`config.mk`:
```
export PLATFORM = asap7
export DESIGN_NAME = system_controller
export DESIGN_NICKNAME = d
export VERILOG_FILES = /design/src/rtl/system_controller.sv
export SDC_FILE = /design/constraint.sdc
export NUM_CORES = 1
export LEC_CHECK = 0
export ABC_AREA = 1
export ABC_CLOCK_PERIOD_IN_PS = 490
export BUFFER_PORTS_ARGS = -buffer_cell BUFx2_ASAP7_75t_R
export CAP_MARGIN = 20
export CORE_ASPECT_RATIO = 1.25
export CORE_MARGIN = 1.2
export CORE_UTILIZATION = 30
export CORNER = TC
export CTS_CLUSTER_DIAMETER = 8
export DETAILED_ROUTE_END_ITERATION = 10
export HOLD_SLACK_MARGIN = 5.0
export PLACE_DENSITY_LB_ADDON = 0.05
export SYNTH_ARGS = -nofsm -noshare
export SYNTH_HDL_FRONTEND = slang
export SYNTH_SLANG_ARGS = --single-unit
```
`constraint.sdc`:
```
# times in ps, capacitances in fF
create_clock -name CLK -period 490 [get_ports CLK]
set_input_delay 98 -clock CLK [delete_from_list [all_inputs] [get_ports CLK]]
set_output_delay 98 -clock CLK [all_outputs]
set_load 3 [all_outputs]
```
`src/rtl/system_controller.sv`:
```
// Command sequencer for the grid memory: turns LOAD/RUN/OUTPUT commands into
// exact-length mode-enable windows and counts generations run since the last load.
module system_controller #(
  parameter int data_size = 64,
  parameter int gen_width = 8
) (
  input  logic                 CLK,
  input  logic                 RESET,
  input  logic                 CMD_VALID,
  input  logic [1:0]           CMD_OP,
  input  logic [gen_width-1:0] CMD_GENS,
  output logic                 CMD_READY,
  output logic                 LOAD_MODE,
  output logic                 RUN_MODE,
  output logic                 OUTPUT_MODE,
  output logic                 SERIAL_OUT_VALID,
  output logic                 DONE,
  output logic [15:0]          GEN_COUNT
);

  localparam int CNT_W = $clog2(data_size + 1);

  typedef enum logic [1:0] {
    ST_IDLE   = 2'b00,
    ST_LOAD   = 2'b01,
    ST_RUN    = 2'b10,
    ST_OUTPUT = 2'b11
  } state_t;

  typedef enum logic [1:0] {
    OP_NOP    = 2'b00,
    OP_LOAD   = 2'b01,
    OP_RUN    = 2'b10,
    OP_OUTPUT = 2'b11
  } op_t;

  state_t               r_state, w_state_next;
  logic [CNT_W-1:0]     r_bit_cnt, w_bit_cnt_next;
  logic [gen_width-1:0] r_gen_left, w_gen_left_next;
  logic                 r_ready, r_load_mode, r_run_mode, r_output_mode;
  logic                 r_serial_out_valid, r_done;
  logic [15:0]          r_gen_count;
  logic                 w_accept, w_done_next, w_clear_gens;
  op_t                  w_op;

  assign w_accept = CMD_VALID && r_ready;
  assign w_op     = op_t'(CMD_OP);

  // NOTE: every signal driven here gets a default first, so no path can infer a latch.
  always_comb begin
    w_state_next    = r_state;
    w_bit_cnt_next  = r_bit_cnt;
    w_gen_left_next = r_gen_left;
    w_done_next     = 1'b0;
    w_clear_gens    = 1'b0;
    unique case (r_state)
      ST_IDLE: begin
        if (w_accept) begin
          unique case (w_op)
            OP_LOAD: begin
              w_state_next   = ST_LOAD;
              w_bit_cnt_next = CNT_W'(data_size);
              w_clear_gens   = 1'b1;
            end
            OP_OUTPUT: begin
              w_state_next   = ST_OUTPUT;
              w_bit_cnt_next = CNT_W'(data_size);
            end
            OP_RUN: begin
              // A zero-generation run completes immediately without touching the grid.
              if (CMD_GENS != '0) begin
                w_state_next    = ST_RUN;
                w_gen_left_next = CMD_GENS;
              end else begin
                w_done_next = 1'b1;
              end
            end
            default: ;
          endcase
        end
      end
      ST_LOAD, ST_OUTPUT: begin
        if (r_bit_cnt == CNT_W'(1)) begin
          w_state_next   = ST_IDLE;
          w_bit_cnt_next = '0;
          w_done_next    = 1'b1;
        end else begin
          w_bit_cnt_next = r_bit_cnt - CNT_W'(1);
        end
      end
      ST_RUN: begin
        if (r_gen_left == gen_width'(1)) begin
          w_state_next    = ST_IDLE;
          w_gen_left_next = '0;
          w_done_next     = 1'b1;
        end else begin
          w_gen_left_next = r_gen_left - gen_width'(1);
        end
      end
      default: w_state_next = ST_IDLE;
    endcase
  end

  // NOTE: state registers use non-blocking assignments so every flop updates from pre-edge values.
  always_ff @(posedge CLK) begin
    if (RESET) begin
      r_state            <= ST_IDLE;
      r_bit_cnt          <= '0;
      r_gen_left         <= '0;
      r_ready            <= 1'b1;
      r_load_mode        <= 1'b0;
      r_run_mode         <= 1'b0;
      r_output_mode      <= 1'b0;
      r_serial_out_valid <= 1'b0;
      r_done             <= 1'b0;
      r_gen_count        <= '0;
    end else begin
      r_state            <= w_state_next;
      r_bit_cnt          <= w_bit_cnt_next;
      r_gen_left         <= w_gen_left_next;
      r_ready            <= (w_state_next == ST_IDLE);
      r_load_mode        <= (w_state_next == ST_LOAD);
      r_run_mode         <= (w_state_next == ST_RUN);
      r_output_mode      <= (w_state_next == ST_OUTPUT);
      // The memory registers its serial bit, so valid trails the shift enable by one cycle.
      r_serial_out_valid <= r_output_mode;
      r_done             <= w_done_next;
      if (w_clear_gens) begin
        r_gen_count <= '0;
      end else if (r_state == ST_RUN && r_gen_count != 16'hFFFF) begin
        r_gen_count <= r_gen_count + 16'd1;
      end
    end
  end

  assign CMD_READY        = r_ready;
  assign LOAD_MODE        = r_load_mode;
  assign RUN_MODE         = r_run_mode;
  assign OUTPUT_MODE      = r_output_mode;
  assign SERIAL_OUT_VALID = r_serial_out_valid;
  assign DONE             = r_done;
  assign GEN_COUNT        = r_gen_count;

endmodule

```
==> results.json, run 1 <==
{
  "run_status": "complete, no violations",
  "n_fill_cell": 622,
  "coreArea_sq_um": 115.5,
  "yosysMostFrequentCell": "INVx1",
  "drive_above_1_share": 0.2722,
  "fin_crit_sh": 0.6640,
  "p_sw_uw": 91.80,
  "worst_slack_ps": 164.7,
  "dieArea_sq_um": 177.6,
  "die_y_um": 14.60,
  "ys_seq_elements": 39,
  "hold_path_class": "reg -> reg",
  "timing.rr.start": "r_state[0]",
  "power_density_mw_per_mm2": 6620,
  "drtIter0Drc": 43,
  "start_util": 0.3096,
  "ys_top_cells_by_area": "DFFHQNx1, AOI21x1, NOR2x1, NAND2x1, OAI21x1",
  "syn_to_final_growth_pct": 16.60,
  "ios": 35,
  "slew_violations": 0,
  "final_cells": 426,
  "clk_path_buf_depth": 2,
  "synthTopCellsByCount": "INVx1, DFFHQNx1, AOI21x1, NOR2x1, NAND2x1",
  "dp_hpwl_um": 575,
  "io_buffers": 34,
  "hold_depth": 1,
  "nets": 350,
  "setup_viol": 0,
  "leakage_nw": 34.74,
  "synth_nets": 312,
  "wirelength_um": 709,
  "insertedDiodeCount": 0,
  "seqPwrFrac": 0.416,
  "grt.overflow.total": 0,
  "crit_start": "r_state[0]",
  "place_ws_ps": 155.7,
  "htreeDepth": 2,
  "ys_seq_area_frac": 0.3181,
  "synth_comb_area_leader": "simple AND/OR/NAND/NOR gates",
  "fin_crit_ps": 325.3,
  "cp-end-kind": "register",
  "critical_path_arrival_ps": 374,
  "synthSimpleGateAreaFrac": 0.3569,
  "fin_hold_ws_ps": 54.15,
  "path_clk_slew_ps": 27,
  "start_kind": "register",
  "grt_pass1_wl_um": 1163,
  "grt_pass1_vias": 2454,
  "rrSetupSlack_ps": 165,
  "cts_setup_buffers": 0,
  "synth_cell_type_count": 28,
  "dr.pass1.iters": 2,
  "finalSetupTns_ps": 0,
  "synth_top_area_frac": 0.3181,
  "netlist.top_cell.by_area": "DFFHQNx1",
  "chipWidth_um": 12.16,
  "min_to": "SERIAL_OUT_VALID",
  "track_usage": 0.05233,
  "fin_skew_ps": 4.578,
  "comb_power_share": 0.278,
  "power.internal_uw": 184.1,
  "fmax_ghz": 3.074,
  "hold_viol": 0,
  "cts.sinks": 39,
  "yosysWarnings": 1,
  "wl_per_cell_um": 1.664,
  "drt-vias-per-instance": 5.573,
  "cts-root-buf": "BUFx4",
  "max_slew_margin": 0.6368,
  "final_antenna_net_count": 0,
  "worstSetupPathType": "reg -> reg",
  "cts_hold_buf": 0,
  "vdd_drop_max_mv": 1.541,
  "dp_cells": 418,
  "pwr-share-clk": 0.306,
  "drc": 0,
  "syn_area_sq_um": 35.75,
  "tritoncts": "built",
  "r2r_cells": 7,
  "async_flop_share": 0,
  "cp_max_fo": 13,
  "postCtsResizedCells": 0,
  "core.rowCount": 44,
  "rsz0062_at_grt": "no",
  "worstMarginPinSlew_ps": 116.2,
  "synth.avg_cell_area_sq_um": 0.1196,
  "vias": 2374,
  "clock_latency_ps": 59,
  "synthAdderAreaFrac": 0,
  "synth-compound-area-share": 0.2239,
  "syn_inst": 299,
  "sw_frac_of_total": 0.3326,
  "worstHoldStart": "OUTPUT_MODE",
  "grt_start_max_net_pins": 15,
  "required_ps": 538,
  "maxCapViolCount": 0,
  "synth_ff_type": "DFFHQNx1",
  "synth_xor_area_frac": 0.01794,
  "r2r-end": "r_gen_left[1]",
  "numCtsBuffers": 5,
  "place_congestion": 0.5122
}
-- worst max-delay path: stages (launching register included) --
cell and delay [ps]:
DFFHQNx1 76, INVx3 28, NOR2x1 18, INVx1 57, OAI21x1 71, INVx4 30, OAI21x1 16, AOI21x1 15
-- cell families (layout without fill, tap and decap cells) --
logic type,count (synthesis),count (layout)
DFF,39,39
and+or+nand+nor,129,129
AOI/OAI and AO/OA,71,71
xor gates and xnor gates,4,4
buffers and inverters,56,95
-- worst max-delay path by stage --
stage,endpoint,depth (start not counted)
6_report,r_gen_left[1],7
5_1_grt,r_gen_left[1],7
4_1_cts,r_gen_left[1],7
3_5_place_dp,r_gen_left[1],7
3_3_place_gp,GEN_COUNT[4],8
2_1_floorplan,r_gen_left[0],6
-- power by group through the flow --
stage                     clock (mW)  sequential, mW  combinational, mW
after floorplan                    0           0.118             0.0674
after global placement             0           0.119             0.0779
after detailed placement           0           0.119             0.0780
after CTS                     0.0862           0.115             0.0782
after global routing          0.0888           0.115             0.0820
final                         0.0845           0.115             0.0768
-- metal layers --
layer / global-route usage / wire length, um / vias to the layer above
M4: 0.01916 / 36 / 19
M3: 0.1104 / 363 / 61
M6: 0 / 0 / 0
M5: 0.01774 / 22 / 0
M1: - / - / 1033
M7: 0 / 0 / -
M2: 0.1058 / 287 / 1261
-- flip-flops by register name (all words and copies together), names as in the netlist --
signal            flops
CMD_READY             1
DONE                  1
GEN_COUNT            16
LOAD_MODE             1
OUTPUT_MODE           1
RUN_MODE              1
SERIAL_OUT_VALID      1
r_bit_cnt             7
r_gen_left            8
r_state               2
-- per-stage QoR --
step | cell area [sq um] | power (mW) | util
after floorplan | 35.75 | 0.1853 | -
after global placement | 40.46 | 0.1971 | 0.3504
after detailed placement | 40.46 | 0.1970 | 0.3504
after CTS | 41.68 | 0.2792 | 0.3610
after global routing | 41.68 | 0.2862 | 0.3610
final | 41.68 | 0.2760 | 0.3610
-- area by class of cell --
cell class	count	area, sq um	area share
inverter	50	2.377	0.05701
timing repair buffer	37	2.741	0.06576
clock buffer	8	1.225	0.02938
tap	88	2.566	0.06156
multi-input combinational	204	21.40	0.5135
sequential	39	11.37	0.2728
-- cell usage in the layout, fill, tap and decap left out --
cell,netlist,final
INVx3,1,1
NOR2x2,10,10
INVx4,2,2
AND2x2,14,14
NOR3x1,5,5
INVx1,42,42
XOR2x2,4,4
NAND3x1,4,4
NOR2x1,35,35
BUFx24,0,1
NAND2x2,2,2
AO21x1,8,8
OA211x2,1,1
DFFHQNx1,39,39
INVx2,5,5
BUFx3,1,3
BUFx2,3,35
BUFx4,0,5
AND3x2,1,1
OR2x2,2,2
AND4x1,4,4
NAND2x1,29,29
BUFx10,0,1
AND3x1,11,11
OR4x1,3,3
OR3x1,9,9
OA21x2,5,5
OAI22x1,1,1
OAI21x1,21,21
AOI21x1,35,35
(Power assumes the default switching activity.)
==> run 2: changes to the inputs <==
--- a/config.mk
+++ b/config.mk
@@ -6,7 +6,7 @@
 export NUM_CORES = 1
 export LEC_CHECK = 0
 export ABC_AREA = 1
-export ABC_CLOCK_PERIOD_IN_PS = 490
+export ABC_CLOCK_PERIOD_IN_PS = 313
 export BUFFER_PORTS_ARGS = -buffer_cell BUFx2_ASAP7_75t_R
 export CAP_MARGIN = 20
 export CORE_ASPECT_RATIO = 1.25
==> constraint.sdc (replaced) <==
# times in ps, capacitances in fF
create_clock -name CLK -period 313 [get_ports CLK]
set_input_delay 62.6 -clock CLK [delete_from_list [all_inputs] [get_ports CLK]]
set_output_delay 62.6 -clock CLK [all_outputs]
set_load 3 [all_outputs]
==> run 2 against run 1 <==
Against the previous run: core utilization increased by 0.25 points; combinational power up 65%; sequential share of layout area fell by 0.19 points; via count grew 4.7%; critical path depth up 2; design area grew 0.70%; final cell count up 1.6%; largest cell class unchanged.
==> results.json, run 2 (synthesis results as in run 1) <==
{
  "run_status": "complete, no violations",
  "largest_reg_flops": 16,
  "clk_path_buf_depth": 2,
  "path_cells": "NOR2x2 -> NAND2x2 -> NOR2x2 -> NAND2x2 -> NOR2x2 -> AOI21x1 -> INVx2 -> NAND2x1 -> AOI21x1",
  "tritoncts": "built",
  "leakage_nw": 35.22,
  "drtIter0Drc": 37,
  "core.rowCount": 44,
  "wl_per_cell_um": 1.619,
  "start_kind": "register",
  "coreArea_sq_um": 115.5,
  "power_density_mw_per_mm2": 9710,
  "cts-root-buf": "BUFx4",
  "fmax_ghz": 3.433,
  "layout_commonest_cell": "INVx1",
  "place_ws_ps": 18.78,
  "dp_hpwl_um": 566.7,
  "cts_setup_buffers": 0,
  "grt.overflow.total": 0,
  "crit_top_cell": "NOR2x2",
  "numCtsBuffers": 5,
  "cts.sinks": 39,
  "dieArea_sq_um": 177.6,
  "worstSetupPathType": "reg -> reg",
  "vdd_drop_max_mv": 2.510,
  "max_slew_margin": 0.7039,
  "cpPeakStageDelay_ps": 70,
  "htreeDepth": 2,
  "final_cell_mix": "INVx1, DFFHQNx1, NOR2x1, AOI21x1, BUFx2",
  "fin_crit_ps": 291.3,
  "path_clk_slew_ps": 25,
  "hold_depth": 3,
  "cp_slowest_cell": "DFFHQNx1",
  "insertedDiodeCount": 0,
  "fin_skew_ps": 3.974,
  "finalSetupTns_ps": 0,
  "fin_crit_sh": 0.9307,
  "cp_max_fo": 8,
  "track_usage": 0.05036,
  "worst_slack_ps": 21.68,
  "hold_path_class": "in -> reg",
  "rsz0062_at_grt": "no",
  "grt_pass1_vias": 2455,
  "min_to": "r_gen_left[6]",
  "die_y_um": 14.60,
  "required_ps": 365,
  "dp_cells": 425,
  "seqPwrFrac": 0.437,
  "drt-vias-per-instance": 5.741,
  "syn_to_final_growth_pct": 17.41,
  "io_buffers": 34,
  "final_cells": 433,
  "wirelength_um": 701,
  "drive_above_1_share": 0.2870,
  "nets": 357,
  "rrSetupSlack_ps": 22,
  "dr.pass1.iters": 2,
  "drc": 0,
  "ios": 35,
  "slew_violations": 0,
  "grt_start_max_net_pins": 15,
  "cp-end-kind": "register",
  "r2r_cells": 9,
  "final_antenna_net_count": 0,
  "power.internal_uw": 264.6,
  "comb_power_share": 0.311,
  "sw_frac_of_total": 0.3507,
  "pwr-share-clk": 0.251,
  "cts_hold_buf": 0,
  "vias": 2486,
  "place_congestion": 0.5132,
  "p_sw_uw": 142.9,
  "setup_viol": 0,
  "start_util": 0.3096,
  "worstHoldStart": "CMD_GENS[6]",
  "timing.rr.start": "GEN_COUNT[1]",
  "maxCapViolCount": 0,
  "hold_viol": 0,
  "critical_path_arrival_ps": 343,
  "postCtsResizedCells": 0,
  "r2r-end": "GEN_COUNT[14]",
  "clock_latency_ps": 58,
  "worstMarginPinSlew_ps": 94.77,
  "grt_pass1_wl_um": 1127,
  "chipWidth_um": 12.16
}
==> run 2: cell count changes in the layout (fill, tap and decap cells not counted), sizes merged <==
cell  delta
BUF      +6
INV      +1
==> run 2: per-stage QoR <==
stage / power (mW) / instance area [sq um] / hold slack [ps] / utilization
final: 0.4076 / 41.98 / 30.83 / 0.3635
after global routing: 0.4252 / 41.98 / 26.98 / 0.3635
after CTS: 0.4129 / 41.98 / 28.20 / 0.3635
after detailed placement: 0.3135 / 41.07 / 56.18 / 0.3557
after global placement: 0.3140 / 41.07 / 56.03 / 0.3557
after floorplan: 0.2900 / 35.75 / 53.24 / -
==> run 2: how the worst max path moves through the flow <==
stage	startpoint	end	slack, ps	cells after the start
floorplan	r_state[0]	r_gen_left[0]	47	7
global placement	CMD_VALID	GEN_COUNT[4]	22	8
detailed placement	GEN_COUNT[1]	GEN_COUNT[3]	19	9
CTS	GEN_COUNT[1]	GEN_COUNT[3]	20	9
global route	GEN_COUNT[1]	GEN_COUNT[3]	6	9
finish	GEN_COUNT[1]	GEN_COUNT[14]	22	9
==> run 2: power by group through the flow <==
| stage | clock network [mW] | logic [mW] | registers [mW] |
|---|---|---|---|
| global placement | 0 | 0.129 | 0.185 |
| detailed placement | 0 | 0.129 | 0.185 |
| CTS | 0.106 | 0.129 | 0.178 |
| floorplan | 0 | 0.105 | 0.185 |
| finish | 0.102 | 0.127 | 0.178 |
| global route | 0.111 | 0.135 | 0.179 |
==> run 2: per-layer routing <==
metal | wire, um | GRT usage | vias up
M1 | - | - | 1047
M2 | 289 | 0.1041 | 1357
M3 | 354 | 0.1054 | 62
M4 | 31 | 0.01560 | 20
M5 | 25 | 0.01843 | 0
M6 | 0 | 0 | 0
M7 | 0 | 0 | -
==> run 2: layout make-up <==
| cell class | instances | area (sq um) |
|---|---|---|
| inverter | 50 | 2.377 |
| fill | 604 | 73.50 |
| clock inverter | 1 | 0.07290 |
| timing repair buffer | 44 | 3.353 |
| clock buffer | 7 | 0.8311 |
| multi-input combinational | 204 | 21.40 |
| sequential | 39 | 11.37 |
| tap | 88 | 2.566 |
==> run 2: worst max-delay path: cells and delay by family (launching register included) <==
kind            cells  cell delay [ps]
flops               1               70
compound gates      2               44
buf+inv             1               37
simple gates        6              133
